==> src/rtl/tdc_pkg.sv <==
// Shared types and helpers for the TDC capture/decode path.
// The state enum and the code-width function are imported by the capture top and the encoder.
package tdc_pkg;

  typedef enum logic [2:0] {
    IDLE,
    LAUNCH,
    SAMPLE,
    ENCODE,
    OUT,
    RECOVER
  } tdc_cap_state_e;

  function automatic int tdc_code_w(input int n);
    return $clog2(n + 1);
  endfunction

endpackage

==> src/rtl/tdc_therm2bin.sv <==
// Thermometer-to-binary encoder: counts the consecutive ones from tap 0 up to the first zero.
// Optional macro TDC_BUBBLE_FIX_EN applies a 3-tap majority filter to the taps first.
module tdc_therm2bin
  import tdc_pkg::*;
#(
  parameter int N      = 64,
  parameter int CODE_W = tdc_code_w(N)
) (
  input  logic [N-1:0]      therm,
  output logic [CODE_W-1:0] code
);

  logic [N-1:0] fixed;

`ifdef TDC_BUBBLE_FIX_EN
  // Pad so that tap -1 reads as 1 and tap N reads as 0; padded[k+1] is tap k.
  logic [N+1:0] padded;
  assign padded = {1'b0, therm, 1'b1};

  always_comb begin
    fixed = '0;
    for (int k = 0; k < N; k++) begin
      fixed[k] = (padded[k]   & padded[k+1]) |
                 (padded[k+1] & padded[k+2]) |
                 (padded[k]   & padded[k+2]);
    end
  end
`else
  assign fixed = therm;
`endif

  always_comb begin
    logic run;
    // NOTE: every variable assigned in always_comb gets a default first, so no path can infer a latch.
    code = '0;
    run  = 1'b1;
    for (int k = 0; k < N; k++) begin
      if (run && fixed[k]) begin
        code = CODE_W'(k + 1);
      end else begin
        run = 1'b0;
      end
    end
  end

endmodule

==> src/rtl/tdc_capture_decoder.sv <==
// TDC read side: launches the pulse, double-registers the tap word, and presents the decoded code on valid/ready.
// Build option: define TDC_BUBBLE_FIX_EN to enable bubble correction in tdc_therm2bin.
module tdc_capture_decoder
  import tdc_pkg::*;
#(
  parameter int N       = 64,
  parameter int CODE_W  = tdc_code_w(N),
  parameter int RECOVER = 4
) (
  input  logic              clk,
  input  logic              rst_n,
  input  logic              start_i,
  output logic              launch_o,
  input  logic [N-1:0]      therm_i,
  output logic [CODE_W-1:0] code_o,
  output logic              valid_o,
  input  logic              ready_i,
  output logic              ovf_o,
  output logic              zero_o,
  output logic              busy_o
);

  localparam int                CNT_W    = (RECOVER > 1) ? $clog2(RECOVER) : 1;
  localparam logic [CNT_W-1:0]  CNT_LOAD = (RECOVER > 0) ? CNT_W'(RECOVER - 1) : '0;

  tdc_cap_state_e     state, state_next;
  logic [CNT_W-1:0]   rec_cnt, rec_cnt_next;
  logic [N-1:0]       cap1, cap2;
  logic [CODE_W-1:0]  enc_code;

  always_ff @(posedge clk or negedge rst_n) begin
    if (!rst_n) begin
      state   <= IDLE;
      rec_cnt <= '0;
    end else begin
      // NOTE: sequential state is updated with <= so every register samples pre-edge values.
      state   <= state_next;
      rec_cnt <= rec_cnt_next;
    end
  end

  // The RECOVER parameter shadows the imported enum literal, hence the qualified tdc_pkg::RECOVER.
  always_comb begin
    state_next   = state;
    rec_cnt_next = rec_cnt;
    case (state)
      IDLE:    if (start_i) state_next = LAUNCH;
      LAUNCH:  state_next = SAMPLE;
      SAMPLE:  state_next = ENCODE;
      ENCODE:  state_next = OUT;
      OUT: begin
        if (ready_i) begin
          if (RECOVER == 0) begin
            state_next = IDLE;
          end else begin
            state_next   = tdc_pkg::RECOVER;
            rec_cnt_next = CNT_LOAD;
          end
        end
      end
      tdc_pkg::RECOVER: begin
        if (rec_cnt == '0) state_next = IDLE;
        else               rec_cnt_next = rec_cnt - 1'b1;
      end
      default: state_next = IDLE;
    endcase
  end

  // State-decoded outputs: launch_o and valid_o drop asynchronously with reset.
  always_comb begin
    launch_o = 1'b0;
    valid_o  = 1'b0;
    busy_o   = 1'b0;
    launch_o = (state == LAUNCH);
    valid_o  = (state == OUT);
    busy_o   = (state != IDLE);
  end

  tdc_therm2bin #(
    .N      (N),
    .CODE_W (CODE_W)
  ) u_therm2bin (
    .therm (cap2),
    .code  (enc_code)
  );

  always_ff @(posedge clk or negedge rst_n) begin
    if (!rst_n) begin
      cap1   <= '0;
      cap2   <= '0;
      code_o <= '0;
      ovf_o  <= 1'b0;
      zero_o <= 1'b0;
    end else begin
      if (state == LAUNCH) cap1 <= therm_i;
      if (state == SAMPLE) cap2 <= cap1;
      if (state == ENCODE) begin
        code_o <= enc_code;
        ovf_o  <= (enc_code == CODE_W'(N));
        zero_o <= (enc_code == '0);
      end
    end
  end

endmodule

==> config.mk <==
export PLATFORM = ihp-sg13g2
export DESIGN_NAME = tdc_capture_decoder
export DESIGN_NICKNAME = d
export VERILOG_FILES = /design/src/rtl/tdc_pkg.sv /design/src/rtl/tdc_therm2bin.sv /design/src/rtl/tdc_capture_decoder.sv
export SDC_FILE = /design/constraint.sdc
export NUM_CORES = 1
export LEC_CHECK = 0
export BUFFER_PORTS_ARGS = -buffer_cell sg13g2_buf_2
export CAP_MARGIN = 30
export CORE_MARGIN = 20
export CORE_UTILIZATION = 50
export CTS_CLUSTER_SIZE = 5
export DETAILED_ROUTE_END_ITERATION = 8
export PLACE_DENSITY = 0.7
export SYNTH_ARGS = -nofsm -noshare
export SYNTH_HDL_FRONTEND = slang
export SYNTH_SLANG_ARGS = --single-unit
export TNS_END_PERCENT = 20
==> constraint.sdc <==
create_clock -name clk -period 4.4 [get_ports clk]
set_clock_uncertainty 0.2 [all_clocks]
set_input_delay 0.44 -clock clk [delete_from_list [all_inputs] [get_ports clk]]
set_output_delay 0.44 -clock clk [all_outputs]
set_load 0.02 [all_outputs]
== After elaboration in Yosys (flattened, before gate mapping) ==
Index checks and enable logic that the tools add are counted.

* Flip-flop bits (word level): 142
* Bits of input ports: 68
* Output and inout port bits: 12
* Word-level logic and storage cells: 222

* $add $sub $neg: 1
* Equal/unequal tests: 10
* Mux-type cells: 134
* Reductions and logical operators: 70

{| class="wikitable"
|+ Operator list
! operator !! number
|-
| 7-bit 2-to-1 mux || 63
|-
| 1-bit 2-to-1 mux || 64
|-
| 1-bit logical AND || 63
|-
| 3-bit case mux with 6 select lines || 1
|-
| 3-bit 2-to-1 mux || 3
|-
| 7-bit == test, second input constant || 1
|-
| 7-bit zero test || 1
|-
| 3-bit by 2-bit == test with 1-bit output, second input constant || 2
|-
| 3-bit == test, second input constant || 2
|-
| 2-bit inequality test, second input constant || 3
|-
| 3-bit AND reduction || 2
|-
| 2-bit 2-to-1 mux || 2
|-
| 2-bit case mux with 2 select lines || 1
|-
| 3-bit by 1-bit == test with 1-bit output, second input constant || 1
|-
| 3-bit zero test || 1
|-
| 3-bit nonzero test || 1
|-
| 2-bit zero test || 1
|-
| 2-bit by 1-bit inequality test with 1-bit output, second input constant || 1
|-
| 2-bit nonzero test || 1
|-
| 2-bit by 1-bit subtractor with 2-bit output, second input constant || 1
|}

== Longest topological paths before layout ==
Gate-level depths: netlist (run 1).

* Word-level depth: 128
* Depth in mapped cells: 9
* Depth with buffers taken out: 7

== Hierarchy ==
From an unflattened synthesis (run 1), not the netlist that was laid out.

* Cell total of the unflattened synthesis: 483
* Area total of the unflattened synthesis: 11427.0 µm²

{| class="wikitable"
|+ Modules (own cells, without submodules)
! module !! instances !! cells an instance !! area each (µm²) !! sequential area each (µm²)
|-
| tdc_capture_decoder || 1 || 324 || 9917.5 || 6956.4
|-
| tdc_therm2bin || 1 || 159 || 1509.5 || 0.0
|}

== Worst setup path before layout (run 1) ==
Ideal clock, no wire load.

* Path type: reg2reg
* From: reg cap2[2]
* To: reg code_o[1]
* Setup time: 0.129 ns
* Arrival time: 1.384 ns
* Data required time: 4.071 ns
* Path slack: 2.687 ns
* Stages on the path, launching flop included: 9
* Buffers on the path: 1
* Clock period less this slack: 1.713 ns
* Cell sequence: dfrbpq_1 -> nand4_1 -> or4_1 -> buf_4 -> nor4_2 -> nor2b_1 -> nand2_1 -> a221oi_1 -> a22oi_1

* Word-level cells in the longest chain between the ends: 124
* Elaborated cells between the ends (all ways): 185
* Those cells by class: 123 x mux; 62 x reduce/logical

{| class="wikitable"
|+ Ends and longest elaborated chain
! item !! RTL line !! text
|-
| start: declaration || tdc_capture_decoder.sv:28 || <nowiki>logic [N-1:0] cap1, cap2;</nowiki>
|-
| start signal: assignment || tdc_capture_decoder.sv:96 || <nowiki>if (state == SAMPLE) cap2 <= cap1;</nowiki>
|-
| 1-bit logical AND (*) || tdc_therm2bin.sv:38 || <nowiki>if (run && fixed[k]) begin</nowiki>
|-
| 1-bit 2-to-1 mux || tdc_therm2bin.sv:38 ||
|-
| 1-bit logical AND || tdc_therm2bin.sv:38 ||
|-
| 1-bit 2-to-1 mux || tdc_therm2bin.sv:38 ||
|-
| 1-bit logical AND || tdc_therm2bin.sv:38 ||
|-
| 1-bit 2-to-1 mux || tdc_therm2bin.sv:38 ||
|-
| 1-bit logical AND || tdc_therm2bin.sv:38 ||
|-
| 1-bit 2-to-1 mux || tdc_therm2bin.sv:38 ||
|-
| [... 108 more ...] || -- ||
|-
| 1-bit logical AND || tdc_therm2bin.sv:38 ||
|-
| 1-bit 2-to-1 mux || tdc_therm2bin.sv:38 ||
|-
| 1-bit logical AND || tdc_therm2bin.sv:38 ||
|-
| 1-bit 2-to-1 mux || tdc_therm2bin.sv:38 ||
|-
| 1-bit logical AND || tdc_therm2bin.sv:38 ||
|-
| 1-bit 2-to-1 mux || tdc_therm2bin.sv:38 ||
|-
| 1-bit logical AND || tdc_therm2bin.sv:38 ||
|-
| 7-bit 2-to-1 mux (*) || tdc_therm2bin.sv:38 ||
|-
| end signal: assignment || tdc_capture_decoder.sv:98 || <nowiki>code_o <= enc_code;</nowiki>
|-
| end: declaration || tdc_capture_decoder.sv:15 || <nowiki>output logic [CODE_W-1:0] code_o,</nowiki>
|}

Every way passes the cells marked *; elsewhere a longest branch is shown, timed or not.
A chain may end at the register's enable or synchronous reset.

== Final worst setup path (run 1) ==
* From: reg state[0]
* To: reg cap1[39]

* Word-level cells in the longest chain between the ends: 1

{| class="wikitable"
|+ Ends and longest elaborated chain
! item !! RTL line !! text
|-
| start: declaration || tdc_capture_decoder.sv:26 || <nowiki>tdc_cap_state_e state, state_next;</nowiki>
|-
| start signal: assignment || tdc_capture_decoder.sv:37 || <nowiki>state <= state_next;</nowiki>
|-
| 3-bit by 1-bit == test with 1-bit output || tdc_capture_decoder.sv:95 || <nowiki>if (state == LAUNCH) cap1 <= therm_i;</nowiki>
|-
| end signal: assignment || tdc_capture_decoder.sv:95 ||
|-
| end: declaration || tdc_capture_decoder.sv:28 ||
|}

No other way between the ends.

==> results.txt, run 1 <==
----------------------------------------------------
[Status]
  Status ... finished, violations left
  Failing checks ... fanout limit

[Detailed routing]
  DR WL/cell ... 29.09 µm
  Detailed-route vias per instance ... 6.299
  Final Routed Wirelength ... 18790 µm
  Length of the first detailed-routing pass in iterations ... 4
  Antenna-violating nets left ... 0
  DRC marker count from the first detailed-route iteration ... 131
  Via count of the routed design ... 4069
  Final routed DRC violation total ... 0

[Clocking]
  Num CTS Buffers ... 49
  Clk pin slew, worst setup/hold paths ... 30 ps
  Clk sink count ... 141
  Post-CTS Setup Inserts ... 0
  Clock insertion delay at the later pin of the skew report ... 370 ps
  CTS root buf ... sg13g2_buf_8
  H-Tree Depth ... 5
  TritonCTS clock tree ... built
  CTS Hold Bufs ... 0
  Count of instances resized after the clock tree is built ... 0
  Max Root-Sink Buffers ... 3

[Finish]
  Fillers ... 998
  Total Nets Final ... 703
  Area grow syn2layout ... 21.35%
  Area of the multi-input gates ... 4055 µm²
  Finished Layout Cells ... 646
  Antenna cells ... 0
  Share of post-route cells with drive strength above 1 ... 0.2121
  Sequential Area ... 6907 µm²

[STA]
  RSZ-0062 raised after global routing ... false
  Setup Viol. Count Final ... 0
  Final critical-path required period ... 2156 ps
  Least-Margin Pin Slew ... 276.7 ps
  Highest attainable clock frequency ... 463.8 MHz
  Max-slew violation total from the final report ... 0
  Count of endpoints failing hold in the final timing report ... 0
  Post-route clock period utilization ... 0.4900
  Max-Slew Margin vs Limit ... 0.8896
  Final setup margin ... 2244 ps
  Max-fanout violation count ... 1
  Total Negative Setup Slacks ... 0 ps

[Die]
  Die Y ... 189.9 µm
  Full die area ... 36040 µm²
  Tap Cells ... 0
  Chip width ... 189.9 µm
  Placeable Area ... 21440 µm²
  Standard-cell rows ... 38
  Number of placed I/O pins ... 80
  Starting utilization of the core area ... 0.5236

[Place]
  Count of port buffers added during placement ... 79
  HPWL reported at the end of detailed placement ... 14080 µm
  Worst Setup Slack post-DPL ... 2247 ps
  Cell count after placement ... 584
  Routability congestion estimate ... 0.5302

[GRT]
  Metal2 usage in global routing ... 0.1757
  Wire length of the first global-routing pass ... 29690 µm
  Maximum number of pins on one net before global-route repair ... 17
  Number of global-route vias before repair ... 4462
  Most crowded layer after global routing ... Metal2
  Antenna violations before repair ... 0
  Global Route Usage Sum ... 0.07132
  Global-route track usage on Metal4 ... 0
  Routing usage on Metal3 ... 0.1162
  Overflow left after global routing ... 0

[Worst setup path]
  Worst Path Buf+Inv ... 4
  Startpoint of the worst setup timing path ... state[0]
  CP cell instances ... nor2b_2 > nor2b_1 > buf_1 > buf_1 > buf_1 > buf_1 > mux2_1
  Data required time at the worst endpoint ... 4440 ps
  Setup slack of the worst register-to-register path ... 2240 ps
  Cell depth of the worst flop-to-flop path ... 7
  Reg-to-Reg End ... cap1[39]
  Highest net fanout along the worst path ... 8
  Arrival time worst endpoint ... 2200 ps
  Endpoint class of the critical path ... flip-flop
  Slowest stage cell on the critical path ... sg13g2_buf_1
  Startpoint of the worst register-to-register path ... state[0]
  Startpoint class of the critical path ... flip-flop
  Cell family with the largest share of critical-path delay ... buffers and inverters
  Most numerous cell on the critical path ... sg13g2_buf_1
  Delay of the slowest cell on the worst path ... 280 ps
  Classification of the worst setup path ... reg2reg

[Power and ir drop]
  Power per unit of standard cell area ... 405.0 nW/µm²
  Leakage power figure ... 599.2 nW
  Switching part of the total power ... 0.2109
  Fraction of power consumed by sequential logic ... 0.532
  Net load switching power ... 1.164 mW
  Share of total power in combinational logic ... 0.188
  Clk pwr share ... 0.280
  Internal power ... 4.354 mW
  Max IR drop VDD ... 3326 µV

[Run]
  Number of max-capacitance violations reported ... 0

[Yosys]
  Total nets after synthesis ... 553
  Syn avg cell area ... 23.15 µm²
  Distinct cells, synth ... 32
  #FFs+latches synth ... 141
  Netlist area before placement ... 11230 µm²
  Cells after Synth ... 485
  Synthesis warning total ... 1
  Share of synthesized area occupied by flip-flops and latches ... 0.6152

[Worst hold path]
  Hold-critical path endpoint ... cap1[21]
  Number of cells on the worst hold path ... 2
  Min-delay src ... therm_i[21]
  Worst min-delay path category ... in2reg

----------------------------------------------------
-- cell families after synthesis --
logic type,share of synthesized area
buffers and inverters,0.02359
DFF,0.6152
AOI/OAI and AO/OA,0.04635
muxes,0.2070
and+or+nand+nor,0.1078
-- power groups by stage --
stage               Combinational, mW  Sequential (mW)  Clock [mW]
detailed placement               1.04             2.95           0
finish                           1.04             2.94        1.55
CTS                              1.04             2.95        1.56
global route                     1.13             3.00        1.62
floorplan                       0.866             2.82           0
global placement                 1.00             2.94           0
-- per-stage QoR --
stage	hold slack [ps]	total power, mW	util	area, µm²
floorplan	79.99	3.688	-	11230
global placement	90.76	3.948	0.5619	12050
detailed placement	96.13	3.987	0.5619	12050
CTS	35.17	5.548	0.6354	13620
global route	27.86	5.753	0.6354	13620
finish	58.90	5.518	0.6354	13620
-- routing by layer --
layer	vias to the layer above	routed length [µm]
Metal4	0	367
Metal5	-	0
Metal1	2163	-
Metal2	1842	9767
Metal3	64	8658
-- cell usage after synthesis --
master           number  area (µm²)
sg13g2_a221oi_1       4       58.06
sg13g2_nor4_2         2       43.55
sg13g2_nand2_1       32       232.2
sg13g2_nand4_1       14       152.4
sg13g2_nor3_2         1       16.33
sg13g2_or2_2          1       10.89
sg13g2_a22oi_1        8       86.79
sg13g2_a21o_2         1       14.52
sg13g2_mux2_1       127        2304
sg13g2_a21oi_1       13       117.9
sg13g2_nand2b_2       1       14.52
sg13g2_dfrbpq_1     141        6907
sg13g2_and2_1        10       90.72
sg13g2_nand3_1       10       90.72
sg13g2_mux2_2         1       19.96
sg13g2_nor2_1        17       123.4
sg13g2_nand3b_1       3       38.10
sg13g2_nor2b_1        8       72.58
sg13g2_or4_1          2       29.03
sg13g2_and4_1         4       58.06
sg13g2_nor3_1         4       36.29
sg13g2_nor4_1         3       32.66
sg13g2_nand2b_1      12       108.9
sg13g2_buf_8          2       47.17
sg13g2_buf_1         19       137.9
sg13g2_o21ai_1       24       217.7
sg13g2_inv_1         12       65.32
sg13g2_buf_4          1       14.52
sg13g2_nand2_2        1       10.89
sg13g2_a21o_1         2       25.40
sg13g2_or2_1          4       36.29
sg13g2_nor2b_2        1       12.70
-- how the worst max path moves through the flow --
stage | to | depth (start not counted)
floorplan | code_o[1] | 8
global placement | cap1[37] | 7
detailed placement | cap1[36] | 7
CTS | cap1[39] | 7
global route | cap1[37] | 7
finish | cap1[39] | 7
-- flip-flops by register name (all words and copies together) (netlist names) --
signal and cells:
state 3, code_o 7, zero_o 1, rec_cnt 2
cap2 64, cap1 64
-- layout make-up --
class | instances | share of cell area
sequential | 141 | 0.5070
timing repair buffer | 121 | 0.07498
clock inverter | 13 | 0.005194
inverter | 12 | 0.004794
clock buffer | 49 | 0.1104
multi-input combinational | 310 | 0.2976
-- placed cells by master, fill, tap and decap left out, types with 3 or more instances in the layout --
cell type / count
sg13g2_or2_1: 4
sg13g2_nand3b_1: 3
sg13g2_a22oi_1: 8
sg13g2_nor2b_1: 8
sg13g2_a221oi_1: 4
sg13g2_a21oi_1: 13
sg13g2_buf_2: 79
sg13g2_o21ai_1: 24
sg13g2_nand2_1: 32
sg13g2_nor2_1: 17
sg13g2_nand4_1: 14
sg13g2_and4_1: 4
sg13g2_mux2_1: 127
sg13g2_nand3_1: 10
sg13g2_buf_8: 33
sg13g2_nor3_1: 4
sg13g2_buf_16: 16
sg13g2_nor4_1: 3
sg13g2_dfrbpq_1: 141
sg13g2_inv_1: 25
sg13g2_buf_1: 42
sg13g2_and2_1: 10
sg13g2_nand2b_1: 12
(Power assumes the default switching activity.)
==> inputs of run 2 (changes only) <==
clock period = 2.1 ns   (was 4.4 ns; I/O delays follow)
==> run 2 against run 1 <==
The run still ends with fanout limit unresolved. Cell count up 12%. Core utilization up 5.6 points. Register-to-register slack worse by 2100 ps. Via count up 7.1%. Largest cell class unchanged. Largest power group unchanged. Highest routed layer is now Metal5.
==> results.txt, run 2 (synthesis results as in run 1) <==
----------------------------------------------------
[Finish]
  Area grow syn2layout ... 32.05%
  Share of post-route cells with drive strength above 1 ... 0.1994
  Sequential Area ... 6907 µm²
  Most common cell after layout, fill and taps aside ... sg13g2_dfrbpq_1
  Leading cell types in the layout, fill and taps excluded ... sg13g2_dfrbpq_1, sg13g2_mux2_1, sg13g2_buf_2
  Total Nets Final ... 779
  Antenna cells ... 0
  Post-route cell area ... 14830 µm²
  Fillers ... 891
  Registers with the most flip-flops ... cap1 x64, cap2 x64, code_o x7
  Area of the multi-input gates ... 4055 µm²

[GRT]
  Antenna violations before repair ... 0
  Maximum number of pins on one net before global-route repair ... 17
  Global Route Usage Sum ... 0.07498
  Global-route track usage on Metal4 ... 0
  Most crowded layer after global routing ... Metal2
  Routing usage on Metal3 ... 0.1187
  Metal2 usage in global routing ... 0.1890
  Overflow left after global routing ... 0
  Number of global-route vias before repair ... 4743
  Wire length of the first global-routing pass ... 31400 µm

[Detailed routing]
  Length of the first detailed-routing pass in iterations ... 4
  DR WL/cell ... 27.64 µm
  Via count of the routed design ... 4359
  Metal2 routed wirelength after detailed routing ... 10550 µm
  Antenna-violating nets left ... 0
  Final Routed Wirelength ... 19960 µm
  Detailed-route vias per instance ... 6.037
  DRC marker count from the first detailed-route iteration ... 198
  Metal4 wire length ... 346 µm
  Final routed DRC violation total ... 0
  Total Metal3 wirelength after detailed routing ... 9023 µm

[Status]
  Failing checks ... fanout limit
  Status ... finished, violations left

[Place]
  Worst Setup Slack post-DPL ... 210.6 ps
  HPWL reported at the end of detailed placement ... 14280 µm
  Routability congestion estimate ... 0.5291
  Instance area after placement ... 12140 µm²
  Count of port buffers added during placement ... 79

[STA]
  Max-slew violation total from the final report ... 0
  RSZ-0062 raised after global routing ... false
  Max-fanout violation count ... 1
  Final setup margin ... 171.9 ps
  Least-Margin Pin Slew ... 303.1 ps
  Max-Slew Margin vs Limit ... 0.8791
  Final critical-path required period ... 1928 ps
  Total Negative Setup Slacks ... 0 ps
  Setup Viol. Count Final ... 0
  Count of endpoints failing hold in the final timing report ... 0
  Post-route clock period utilization ... 0.9182
  Highest attainable clock frequency ... 518.6 MHz

[Die]
  Number of placed I/O pins ... 80
  Starting utilization of the core area ... 0.5236
  Chip width ... 189.9 µm
  Die Y ... 189.9 µm
  Tap Cells ... 0
  Full die area ... 36040 µm²
  Placeable Area ... 21440 µm²
  Standard-cell rows ... 38

[Worst setup path]
  Startpoint class of the critical path ... flip-flop
  Setup slack of the worst register-to-register path ... 170 ps
  Reg-to-Reg End ... code_o[1]
  Endpoint class of the critical path ... flip-flop
  Startpoint of the worst register-to-register path ... cap2[2]
  Cell depth of the worst flop-to-flop path ... 7
  Data required time at the worst endpoint ... 2140 ps
  Highest net fanout along the worst path ... 6
  Arrival time worst endpoint ... 1970 ps
  Classification of the worst setup path ... reg2reg

[Clocking]
  Max Root-Sink Buffers ... 3
  H-Tree Depth ... 5
  Post-CTS Setup Inserts ... 0
  TritonCTS clock tree ... built
  Clk pin slew, worst setup/hold paths ... 30 ps
  CTS root buf ... sg13g2_buf_8
  Clk sink count ... 141
  Clock insertion delay at the later pin of the skew report ... 370 ps
  Num CTS Buffers ... 49

[Power and ir drop]
  Share of total power in combinational logic ... 0.198
  Max IR drop VDD ... 7271 µV
  Leakage power figure ... 556.8 nW
  Switching part of the total power ... 0.2111
  Net load switching power ... 2.472 mW
  Fraction of power consumed by sequential logic ... 0.527
  Clk pwr share ... 0.276
  Internal power ... 9.237 mW
  Power per unit of standard cell area ... 789.9 nW/µm²

[Worst hold path]
  Worst min-delay path category ... reg2reg
  Number of cells on the worst hold path ... 2
  Min-delay src ... zero_o
  Hold-critical path endpoint ... zero_o

[Run]
  Number of max-capacitance violations reported ... 0

----------------------------------------------------
run 2: changes by cell type in the layout (fill, tap and decap cells not counted), sizes merged:
| cell | change |
|---|---|
| dlygate4sd3 | +68 |
| buf | +8 |
run 2: metal layers:
metal / vias up / part of all wire
Metal4: 4 / 0.017
Metal3: 51 / 0.45
Metal1: 2321 / -
Metal2: 1983 / 0.53
Metal5: - / 0.0018
run 2: power groups by stage:
| stage | registers (mW) | clock network (mW) | logic, mW |
|---|---|---|---|
| final | 6.17 | 3.23 | 2.31 |
| after global routing | 6.30 | 3.40 | 2.52 |
| after CTS | 6.18 | 3.27 | 2.33 |
| after detailed placement | 6.19 | 0 | 2.21 |
| after global placement | 6.16 | 0 | 2.17 |
| after floorplan | 5.91 | 0 | 1.82 |
run 2: per-stage QoR:
| stage | util | cells | power, mW | hold slack [ps] |
|---|---|---|---|---|
| 6_report | 0.6914 | 722 | 11.71 | 105.1 |
| 5_1_grt | 0.6914 | 722 | 12.22 | 122.8 |
| 4_1_cts | 0.6914 | 722 | 11.77 | 110.6 |
| 3_5_place_dp | 0.5662 | 592 | 8.404 | 103.8 |
| 3_3_place_gp | 0.5662 | 592 | 8.328 | 93.11 |
| 2_1_floorplan | - | 485 | 7.728 | 79.99 |
run 2: layout make-up:
class / instances / area share
inverters: 12 / 0.004406
multi-input cells: 310 / 0.2735
clock buffers: 49 / 0.1015
flip-flops and latches: 141 / 0.4659
clock inverters: 13 / 0.004773
repair buffers: 197 / 0.1499
run 2: worst max path at each step:
stage          depth (start not counted)  slack [ps]  startpoint        end
2_1_floorplan                          8         390     cap2[2]  code_o[1]
3_3_place_gp                           7         270     cap2[2]  code_o[1]
3_5_place_dp                           7         210     cap2[2]  code_o[1]
4_1_cts                                7         200     cap2[0]  code_o[1]
5_1_grt                                7          40     cap2[0]  code_o[1]
6_report                               7         170     cap2[2]  code_o[1]
run 2: critical path, stage by stage (launching register included):
cell and delay (ps):
sg13g2_dfrbpq_1 220, sg13g2_nand4_1 260, sg13g2_or4_1 340, sg13g2_nor4_2 290
sg13g2_nor2b_1 190, sg13g2_nand2_1 70, sg13g2_a221oi_1 160, sg13g2_a22oi_1 90
run 2: what timing repair did:
item,CTS,global route
gates resized for setup,0,0
hold buffers,68,0
hold endpoints to repair,68,0
